**config.mk**
```make
export PLATFORM = asap7
export DESIGN_NAME = fifo_read_packer
export DESIGN_NICKNAME = d
export VERILOG_FILES = /design/src/rtl/fifo_read_packer.sv
export SDC_FILE = /design/constraint.sdc
export NUM_CORES = 1
export LEC_CHECK = 0
export BUFFER_PORTS_ARGS = -buffer_cell BUFx2_ASAP7_75t_R
export CAP_MARGIN = 30
export CORE_MARGIN = 0.5
export CORE_UTILIZATION = 49
export CORNER = TC
export CTS_BUF_LIST = BUFx2_ASAP7_75t_R
export CTS_CLUSTER_SIZE = 30
export DETAILED_ROUTE_END_ITERATION = 12
export GPL_TIMING_DRIVEN = 0
export PLACE_DENSITY = 0.78
export SETUP_SLACK_MARGIN = 10.0
export SLEW_MARGIN = 40
export SYNTH_ARGS = -nofsm -noshare
export SYNTH_HDL_FRONTEND = slang
export SYNTH_SLANG_ARGS = --single-unit
```
**constraint.sdc**
```tcl
# times in ps, capacitances in fF
create_clock -name clock -period 300 [get_ports clock]
set_input_delay 45 -clock clock [delete_from_list [all_inputs] [get_ports clock]]
set_output_delay 45 -clock clock [all_outputs]
set_load 5 [all_outputs]
```
**src/rtl/fifo_read_packer.sv**
```systemverilog
// fifo_read_packer
//
// Pops WIDTH-bit words from a FIFO with an unregistered (show-ahead) read
// port and packs RATIO consecutive words into one wide beat on a
// valid/ready output stream. A flush closes a partial packet early and
// out_keep marks which slots hold captured words.
//
// Ports:
//   clock            rising-edge clock
//   reset            synchronous, active-high reset
//   fifo_empty       FIFO empty flag
//   fifo_read_enable pop request to the FIFO (combinational)
//   fifo_read_data   FIFO head word, valid whenever fifo_empty=0
//   flush            close the current partial packet
//   out_valid        packet available
//   out_ready        downstream accepts the packet
//   out_data         packed data; slot i at [i*WIDTH +: WIDTH], first word in slot 0
//   out_keep         bit i set when slot i holds valid data
module fifo_read_packer #(
    parameter int unsigned WIDTH = 8,
    parameter int unsigned RATIO = 4
) (
    input  logic                     clock,
    input  logic                     reset,
    input  logic                     fifo_empty,
    output logic                     fifo_read_enable,
    input  logic [WIDTH-1:0]         fifo_read_data,
    input  logic                     flush,
    output logic                     out_valid,
    input  logic                     out_ready,
    output logic [WIDTH*RATIO-1:0]   out_data,
    output logic [RATIO-1:0]         out_keep
);

    localparam int unsigned          IDX_W    = $clog2(RATIO + 1);
    localparam logic [IDX_W-1:0]     IDX_LAST = IDX_W'(RATIO - 1);

    localparam logic [0:0] STATE_FILLING = 1'b0;
    localparam logic [0:0] STATE_HOLDING = 1'b1;

    logic [0:0]             state;
    logic [0:0]             state_next;
    logic [IDX_W-1:0]       index;
    logic [IDX_W-1:0]       index_next;
    logic [WIDTH*RATIO-1:0] data_next;
    logic [RATIO-1:0]       keep_next;
    logic                   drain;
    logic                   pop;
    logic                   complete;
    logic                   flush_take;

    assign out_valid = (state == STATE_HOLDING);

    always_comb begin
        drain            = out_valid & out_ready;
        fifo_read_enable = !reset & !fifo_empty & (!out_valid | drain);
        pop              = fifo_read_enable;
        complete         = pop && (index == IDX_LAST);

        // Flush only acts while filling and only if at least one word is
        // already captured (index != 0) or is being popped right now.
        flush_take = flush && (state == STATE_FILLING) && ((index != '0) || pop);

        // A drained packet clears every slot; index is 0 while holding, so a
        // pop in the drain cycle lands in slot 0 of the fresh packet.
        data_next = drain ? '0 : out_data;
        keep_next = drain ? '0 : out_keep;
        for (int unsigned i = 0; i < RATIO; i++) begin
            if (pop && (index == IDX_W'(i))) begin
                data_next[i*WIDTH +: WIDTH] = fifo_read_data;
                keep_next[i]                = 1'b1;
            end
        end

        state_next = state;
        index_next = index;
        if (complete || flush_take) begin
            state_next = STATE_HOLDING;
            index_next = '0;
        end else begin
            if (drain) begin
                state_next = STATE_FILLING;
            end
            if (pop) begin
                index_next = index + 1'b1;
            end
        end
    end

    always_ff @(posedge clock) begin
        if (reset) begin
            state    <= STATE_FILLING;
            index    <= '0;
            out_data <= '0;
            out_keep <= '0;
        end else begin
            state    <= state_next;
            index    <= index_next;
            out_data <= data_next;
            out_keep <= keep_next;
        end
    end

endmodule

```
==> flow_summary.toml, run 1 <==
[global_route]
grt_pass1_wl_um = 795
grt_max_degree = 13
grt-ovfl-total = 0
first_global_vias = 1801
track_usage_pct = 9.156

[setup_path]
crit_type = "reg2out"
cp-end-kind = "output pin"
crit_path_top_delay_cell = "DFFHQNx1"
crit_path_start_kind = "flop"
startpoint = "out_valid$_SDFFE_PP0P_"
max_stage_delay_ps = 72
cp_top_family = "flip-flops"
arrival_ps = 226
cp_max_fo = 7
path_cells = "OR2x2 -> BUFx6f -> AND2x2 -> BUFx2"
reg2reg_from = "out_valid$_SDFFE_PP0P_"
critPathBufInv = 2
cp.required_ps = 255

[yosys]
synth_cell_types = 23
synth.area.top_cells = "DFFHQNx1, INVx1, AOI21x1"
yosysWarnings = 1
yosys_register_bits = 40
yosysMostFrequentCell = "INVx1"
ys.flop_type = "DFFHQNx1"
synth_top_area_cell = "DFFHQNx1"
ys_seq_area_share_pct = 43.43
mappedNetlistArea_um2 = 26.86
netlist_instances = 215
syn_avg_cell_area_um2 = 0.1249
ys_top_cells_by_count = "INVx1, DFFHQNx1, AOI21x1, NAND2x1, OR4x1"
synth.top_cell.area_share_pct = 43.43
synth.net_count = 228
postSynth.asyncResetShare_pct = 0

[floorplanning]
rows = 27
dieArea_um2 = 70.61
floorplan.initialDensity_pct = 50.16
die_h_um = 8.403
die_w_um = 8.403
io_pins = 51
core_um2 = 53.54

[sta]
setup_tns_ps = 0
tightest_slew_ps = 74.38
finalMaxSlewViolations = 0
min_period_ps = 271.2
setup_viol = 0
timing.final.hold_violations = 0
finalClockSkew_ps = 7.293
fin_crit_sh_pct = 90.40
rsz0062_at_grt = "false"
whs_ps = 13.30
fmax_mhz = 3687
maxSlewHeadroom_pct = 76.76

[min_path]
hp-class = "in2reg"
worstHoldStart = "fifo_read_data[7]"

[routing]
wl_um = 482
wl_m3_um = 234
maxUsedRoutingLayer = "M5"
detail_route.first_pass.iterations = 2
drtIter0Drc = 45
avgViaCountPerCell = 6.024
avgRoutedWirePerCell_um = 1.474
routedLengthm2_um = 187
post-route-drc-count = 0
antenna_left = 0
wl_m4_um = 36
vias = 1970

[clocking]
cts_root_buf = "BUFx2"
cts_hold_buf = 0
clock_latency_ps = 55
clk_pin_slew_ps = 39
htreeDepth = 2
cts_tree = "built"
cts_setup_buffers = 0
clk_path_buf_depth = 2
clock-sinks = 40
cts_resized = 0
cts_buffers = 5

[place]
portBuffers = 50
place_congestion = 0.4993
detailed_place_hpwl_um = 365
dpl_cell_area_um2 = 32.08

[run]
cap_violations = 0

[layout]
final_nets = 285
drive_above_1_share_pct = 32.23
final_area_um2 = 32.63
syn_to_final_growth_pct = 21.50
fillers = 314
n_antenna_cell = 0

[power]
p_per_area_mw_per_mm2 = 9054
p_leak_nw = 30.96
irDropWorstVdd_uv = 2137

[run_status]
status = "completed"
==> routing by layer <==
layer  global-route usage, %  vias to the layer above
M7                         0                        -
M6                         0                        0
M5                     3.398                        0
M4                     2.771                       35
M3                     17.83                       89
M2                     20.71                     1037
M1                         -                      809
==> stage by stage <==
step	power [W]	instances	worst slack, ps	utilization [%]
2_1_floorplan	0.0002156	215	63.33	-
3_3_place_gp	0.0002290	319	55.28	59.91
3_5_place_dp	0.0002295	319	53.75	59.91
4_1_cts	0.0002958	327	28.12	60.95
5_1_grt	0.0003028	327	20.97	60.95
6_report	0.0002954	327	28.79	60.95
==> final timing paths <==
check	endpoint	slack [ps]	cells after the start
max	fifo_read_enable	29	4
min	out_data[23]$_SDFFE_PP0P_	13	3
max reg2reg	out_data[5]$_SDFFE_PP0P_	46	6
min reg2reg	out_data[20]$_SDFFE_PP0P_	61	2
==> flip-flops by register name, summed over array words and instances (netlist names) <==
| register | cells |
|---|---|
| out_keep | 4 |
| out_valid | 1 |
| out_data | 32 |
| index | 3 |
==> area by class of cell <==
class	count	area [um^2]	share of cell area (%)
clock buffer	5	0.3645	1.117
multi-input combinational	113	11.85	36.33
inverter	49	2.143	6.568
tap	54	1.575	4.826
buffer	13	1.196	3.664
timing repair buffer	50	3.645	11.17
sequential	40	11.66	35.75
clock inverter	3	0.1895	0.5809
==> power by group <==
part / internal (W) / total, W / switching, W / leakage (nW)
Clock: 0.0000202 / 0.0000733 / 0.0000532 / 0.520
Combinational: 0.0000199 / 0.0000525 / 0.0000326 / 21.6
Sequential: 0.000165 / 0.000170 / 0.00000448 / 8.80
Total: 0.000205 / 0.000295 / 0.0000902 / 31.0
==> cell usage in the layout, fill, tap and decap left out, types with 2 or more instances in the layout <==
master / count
BUFx3: 2
AND2x2: 4
NOR2x1: 6
OR3x1: 16
BUFx2: 63
OR2x2: 4
AND5x2: 2
NAND2x1: 17
OA211x2: 2
DFFHQNx1: 40
AOI21x1: 17
OR4x1: 17
BUFx6f: 3
OAI21x1: 16
INVx2: 2
AND5x1: 2
OA21x2: 4
INVx1: 49
==> logic make-up after synthesis <==
kind of cell    synth area share [%]
simple gates                   25.57
buf+inv                        12.43
compound gates                 17.97
flops                          43.43
xor+xnor                      0.5972
==> worst min-delay path, delay by kind of cell <==
kind / cells / cell delay (ps)
buffers and inverters: 2 / 34
AO/OA/AOI/OAI: 1 / 10
Note: power is estimated with default switching activity, not from simulation.
==> run 2: changes to the inputs <==
--- a/config.mk
+++ b/config.mk
@@ -8,13 +8,13 @@
 export BUFFER_PORTS_ARGS = -buffer_cell BUFx2_ASAP7_75t_R
 export CAP_MARGIN = 30
 export CORE_MARGIN = 0.5
-export CORE_UTILIZATION = 49
+export CORE_UTILIZATION = 40
 export CORNER = TC
 export CTS_BUF_LIST = BUFx2_ASAP7_75t_R
 export CTS_CLUSTER_SIZE = 30
 export DETAILED_ROUTE_END_ITERATION = 12
 export GPL_TIMING_DRIVEN = 0
-export PLACE_DENSITY = 0.78
+export PLACE_DENSITY = 0.67
 export SETUP_SLACK_MARGIN = 10.0
 export SLEW_MARGIN = 40
 export SYNTH_ARGS = -nofsm -noshare
==> run 2 against run 1 <==
Effect of this change: sequential power about the same; final area grew 0.63%; core utilization down 11 points; sequential share of layout area shrank 0.22 points; clock skew fell by 2.4 ps; register-to-register slack better by 3 ps; largest cell class unchanged; highest routed layer unchanged.
==> flow_summary.toml, run 2 (synthesis results as in run 1) <==
[run_status]
status = "completed"

[layout]
drive_above_1_share_pct = 32.23
largest_reg_flops = 32
largest-register = "out_data"
top_regs = "out_data: 32 flops, out_keep: 4 flops, index: 3 flops"
syn_to_final_growth_pct = 22.26
fin_util_pct = 50.04
final_nets = 285
layoutNonFillerInstCount = 333
layout_common_cells = "BUFx2, INVx1, DFFHQNx1"
final_common_cell = "BUFx2"
n_antenna_cell = 0
fillers = 404

[floorplanning]
core_um2 = 65.61
io_pins = 51
dieArea_um2 = 84.51
die_h_um = 9.193
floorplan.initialDensity_pct = 40.93
rows = 30
die_w_um = 9.193

[clocking]
htreeDepth = 2
clock_latency_ps = 54
cts_setup_buffers = 0
cts_resized = 0
cts_buffers = 5
clk_path_buf_depth = 2
cts_tree = "built"
cts_hold_buf = 0
clock-sinks = 40
clk_pin_slew_ps = 40
cts_root_buf = "BUFx2"

[global_route]
grt_pass1_wl_um = 810
first_global_vias = 1853
grt_max_degree = 14
grt-ovfl-total = 0
track_usage_pct = 7.392

[sta]
timing.final.ws_setup_ps = 31.21
tightest_slew_ps = 72.12
timing.final.hold_violations = 0
min_period_ps = 268.8
fmax_mhz = 3720
setup_viol = 0
finalClockSkew_ps = 4.914
rsz0062_at_grt = "false"
finalMaxSlewViolations = 0
fin_crit_sh_pct = 89.60
setup_tns_ps = 0
whs_ps = 12.63
maxSlewHeadroom_pct = 77.46

[routing]
routedLengthm2_um = 205
detail_route.first_pass.iterations = 2
avgViaCountPerCell = 5.679
wl_um = 486
antenna_left = 0
avgRoutedWirePerCell_um = 1.459
vias = 1891
wl_m3_um = 227
post-route-drc-count = 0
drtIter0Drc = 25
wl_m4_um = 34

[min_path]
whs_endpoint = "out_data[22]$_SDFFE_PP0P_"
hp-class = "in2reg"
worstHoldStart = "fifo_read_data[6]"
worstHoldPathCells = 3

[place]
portBuffers = 50
place_congestion = 0.5209
dp_slack_ps = 54.23
detailed_place_hpwl_um = 372
placedCellCount = 325

[setup_path]
r2r_setup_slack_ps = 49
reg2reg_from = "out_valid$_SDFFE_PP0P_"
cp.required_ps = 255
critPathBufInv = 2
crit_path_start_kind = "flop"
arrival_ps = 224
cp_max_fo = 7
crit_type = "reg2out"
crit_path_top_delay_cell = "DFFHQNx1"
timing.rr.end = "out_data[5]$_SDFFE_PP0P_"
rr_worst_depth = 6
cp-end-kind = "output pin"
cp_top_family = "flip-flops"
max_stage_delay_ps = 71
path_cells = "OR2x2 -> BUFx6f -> AND2x2 -> BUFx2"

[power]
clock_power_share_pct = 25.4
power.share.sequential_pct = 57.0
p_leak_nw = 31.01
p_per_area_mw_per_mm2 = 9061
power_switching_w = 0.00009160
switching_share_pct = 30.79
power_frac_comb_pct = 17.6
internal_power_w = 0.0002059
irDropWorstVdd_uv = 1742

[run]
cap_violations = 0
## run 2: layout make-up
cell class | instances | area, um^2 | area share (%)
buffer | 13 | 1.196 | 3.641
clock buffer | 5 | 0.3645 | 1.110
clock inverter | 3 | 0.2187 | 0.6661
inverter | 49 | 2.143 | 6.528
multi-input combinational | 113 | 11.85 | 36.10
sequential | 40 | 11.66 | 35.52
tap | 60 | 1.750 | 5.329
timing repair buffer | 50 | 3.645 | 11.10
## run 2: how the worst max path moves through the flow
stage | slack, ps | cells after the start | to | start
after CTS | 29 | 4 | fifo_read_enable | out_valid$_SDFFE_PP0P_
after detailed placement | 54 | 6 | out_data[5]$_SDFFE_PP0P_ | out_valid$_SDFFE_PP0P_
after global placement | 55 | 6 | out_data[5]$_SDFFE_PP0P_ | out_valid$_SDFFE_PP0P_
after floorplan | 63 | 5 | out_data[22]$_SDFFE_PP0P_ | out_valid$_SDFFE_PP0P_
after global routing | 24 | 4 | fifo_read_enable | out_valid$_SDFFE_PP0P_
final | 31 | 4 | fifo_read_enable | out_valid$_SDFFE_PP0P_
## run 2: metal layers
metal / up-vias / share of wire [%] / global-route usage (%)
M1: 809 / - / -
M2: 964 / 42 / 16.90
M3: 87 / 47 / 14.05
M4: 31 / 7.0 / 2.718
M5: 0 / 3.7 / 2.534
M6: 0 / 0 / 0
M7: - / 0 / 0
## run 2: tightest hold or removal path: stages
cell and delay, ps:
BUFx2 18, INVx1 15, OAI21x1 10
## run 2: power groups by stage
stage	logic, W	registers (W)	clock network, W
final	0.0000525	0.000169	0.0000756
after global placement	0.0000523	0.000177	0
after detailed placement	0.0000527	0.000177	0
after floorplan	0.0000394	0.000176	0
after CTS	0.0000528	0.000169	0.0000765
after global routing	0.0000548	0.000170	0.0000801
## run 2: per-stage QoR
stage / power (W) / area (um^2)
CTS: 0.0002988 / 32.83
global placement: 0.0002292 / 32.25
global route: 0.0003048 / 32.83
floorplan: 0.0002156 / 26.86
finish: 0.0002975 / 32.83
detailed placement: 0.0002295 / 32.25
==> run 3: changes to the inputs <==
--- a/config.mk
+++ b/config.mk
@@ -7,6 +7,7 @@
 export LEC_CHECK = 0
 export BUFFER_PORTS_ARGS = -buffer_cell BUFx2_ASAP7_75t_R
 export CAP_MARGIN = 30
+export CORE_ASPECT_RATIO = 0.5
 export CORE_MARGIN = 0.5
 export CORE_UTILIZATION = 40
 export CORNER = TC
==> run 3 against run 2 <==
Effect of this change: register-to-register slack got worse by 2 ps; flip-flop and latch count did not move; clock power fell by 8.5%; hold slack improved by 2.6 ps; non-clock buffer count did not move; die area rose by 1.2%; power fell by 2.1%.
==> flow_summary.toml, run 3 (synthesis results as in run 1) <==
[routing]
wl_um = 498
vias = 2000
avgViaCountPerCell = 6.369
detail_route.first_pass.iterations = 3
antenna_left = 0
post-route-drc-count = 0
drtIter0Drc = 6
avgRoutedWirePerCell_um = 1.586

[power]
totalPowerFinal_w = 0.0002914
irDropWorstVdd_uv = 2357
p_leak_nw = 30.88
p_per_area_mw_per_mm2 = 9047

[floorplanning]
core_um2 = 65.22
die_w_um = 12.59
rows = 21
io_pins = 51
floorplan.initialDensity_pct = 41.18
die_h_um = 6.794
dieArea_um2 = 85.52

[layout]
fillers = 372
layout_common_cells = "BUFx2, INVx1, DFFHQNx1"
final_nets = 285
largest-register = "out_data"
n_antenna_cell = 0
regArea_um2 = 11.66
multi_input_area_um2 = 11.85
largest_reg_flops = 32
drive_above_1_share_pct = 31.99
top_regs = "out_data: 32 flops, out_keep: 4 flops, index: 3 flops"
final_area_um2 = 32.21
syn_to_final_growth_pct = 19.93
final_common_cell = "BUFx2"

[setup_path]
cp_max_fo = 7
crit_path_top_delay_cell = "DFFHQNx1"
crit_path_start_kind = "flop"
cp_top_family = "flip-flops"
crit_type = "reg2out"
max_stage_delay_ps = 70
critPathBufInv = 2
cp.required_ps = 255
arrival_ps = 223
cp-end-kind = "output pin"
path_cells = "OR2x2 -> BUFx6f -> AND2x2 -> BUFx2"

[sta]
tightest_slew_ps = 75.89
min_period_ps = 268.2
finalMaxSlewViolations = 0
finalClockSkew_ps = 3.739
setup_viol = 0
timing.final.hold_violations = 0
rsz0062_at_grt = "false"
maxSlewHeadroom_pct = 76.29
fmax_mhz = 3728
setup_tns_ps = 0
fin_crit_sh_pct = 89.42

[global_route]
grt_pass1_wl_um = 820
grt-ovfl-total = 0
first_global_vias = 1938
grt_max_degree = 12
track_usage_pct = 7.698

[clocking]
cts_tree = "built"
clk_path_buf_depth = 2
cts_setup_buffers = 0
cts_root_buf = "BUFx2"
clock_latency_ps = 53
cts_buffers = 5
clock-sinks = 40
htreeDepth = 2
clk_pin_slew_ps = 35
cts_hold_buf = 0
cts_resized = 0

[place]
place_congestion = 0.5350
detailed_place_hpwl_um = 380.2
portBuffers = 50
dpl_cell_area_um2 = 31.73

[run]
cap_violations = 0

[run_status]
status = "completed"

[min_path]
hp-class = "in2reg"
[run 3: power by group]
group          leakage (nW)  switching [W]   total, W  internal (W)
clock network         0.443      0.0000503  0.0000692     0.0000188
logic                  21.6      0.0000328  0.0000527     0.0000199
registers              8.80     0.00000433   0.000169      0.000165
total                  30.9      0.0000874   0.000291      0.000204
[run 3: worst reg2reg max path, delay by kind of cell, from the launching register on]
kind | cells | stage delay, ps
AND/OR/NAND/NOR | 3 | 105
AO/OA/AOI/OAI | 1 | 12
buffers and inverters | 2 | 52
flip-flops | 1 | 70
[run 3: routing by layer]
layer  part of all wire [%]  up-vias  routed length, um  GRT usage (%)
M7                        0        -                  0              0
M6                        0        0                  0              0
M5                      4.6        0                 23          2.890
M4                      6.0       45                 30          2.386
M3                       47       94                234          15.38
M2                       42     1053                210          17.01
M1                        -      808                  -              -
[run 3: cell type report]
class	count	area share, %
multi-input cells	113	36.80
repair buffers	50	11.32
clock inverters	2	0.3622
clock buffers	5	1.132
well taps	42	3.803
plain buffers	13	3.712
inverters	49	6.655
flip-flops and latches	40	36.22
[run 3: worst paths after layout]
kind                             startpoint                   endpoint  slack [ps]  cells past startpoint
setup / recovery     out_valid$_SDFFE_PP0P_           fifo_read_enable          32                      4
hold reg to reg   out_data[28]$_SDFFE_PP0P_  out_data[28]$_SDFFE_PP0P_          61                      2
setup reg to reg     out_valid$_SDFFE_PP0P_   out_data[5]$_SDFFE_PP0P_          47                      6
hold / removal            fifo_read_data[0]   out_data[0]$_SDFFE_PP0P_          15                      3
[run 3: through the flow]
stage / hold slack [ps] / cells / worst slack, ps / util, %
final: 15.20 / 314 / 31.75 / 49.39
after global routing: 11.97 / 314 / 21.63 / 49.39
after floorplan: 54.33 / 215 / 63.33 / -
after detailed placement: 63.10 / 307 / 50.99 / 48.65
after CTS: 14.27 / 314 / 30.35 / 49.39
after global placement: 62.71 / 307 / 52.74 / 48.65
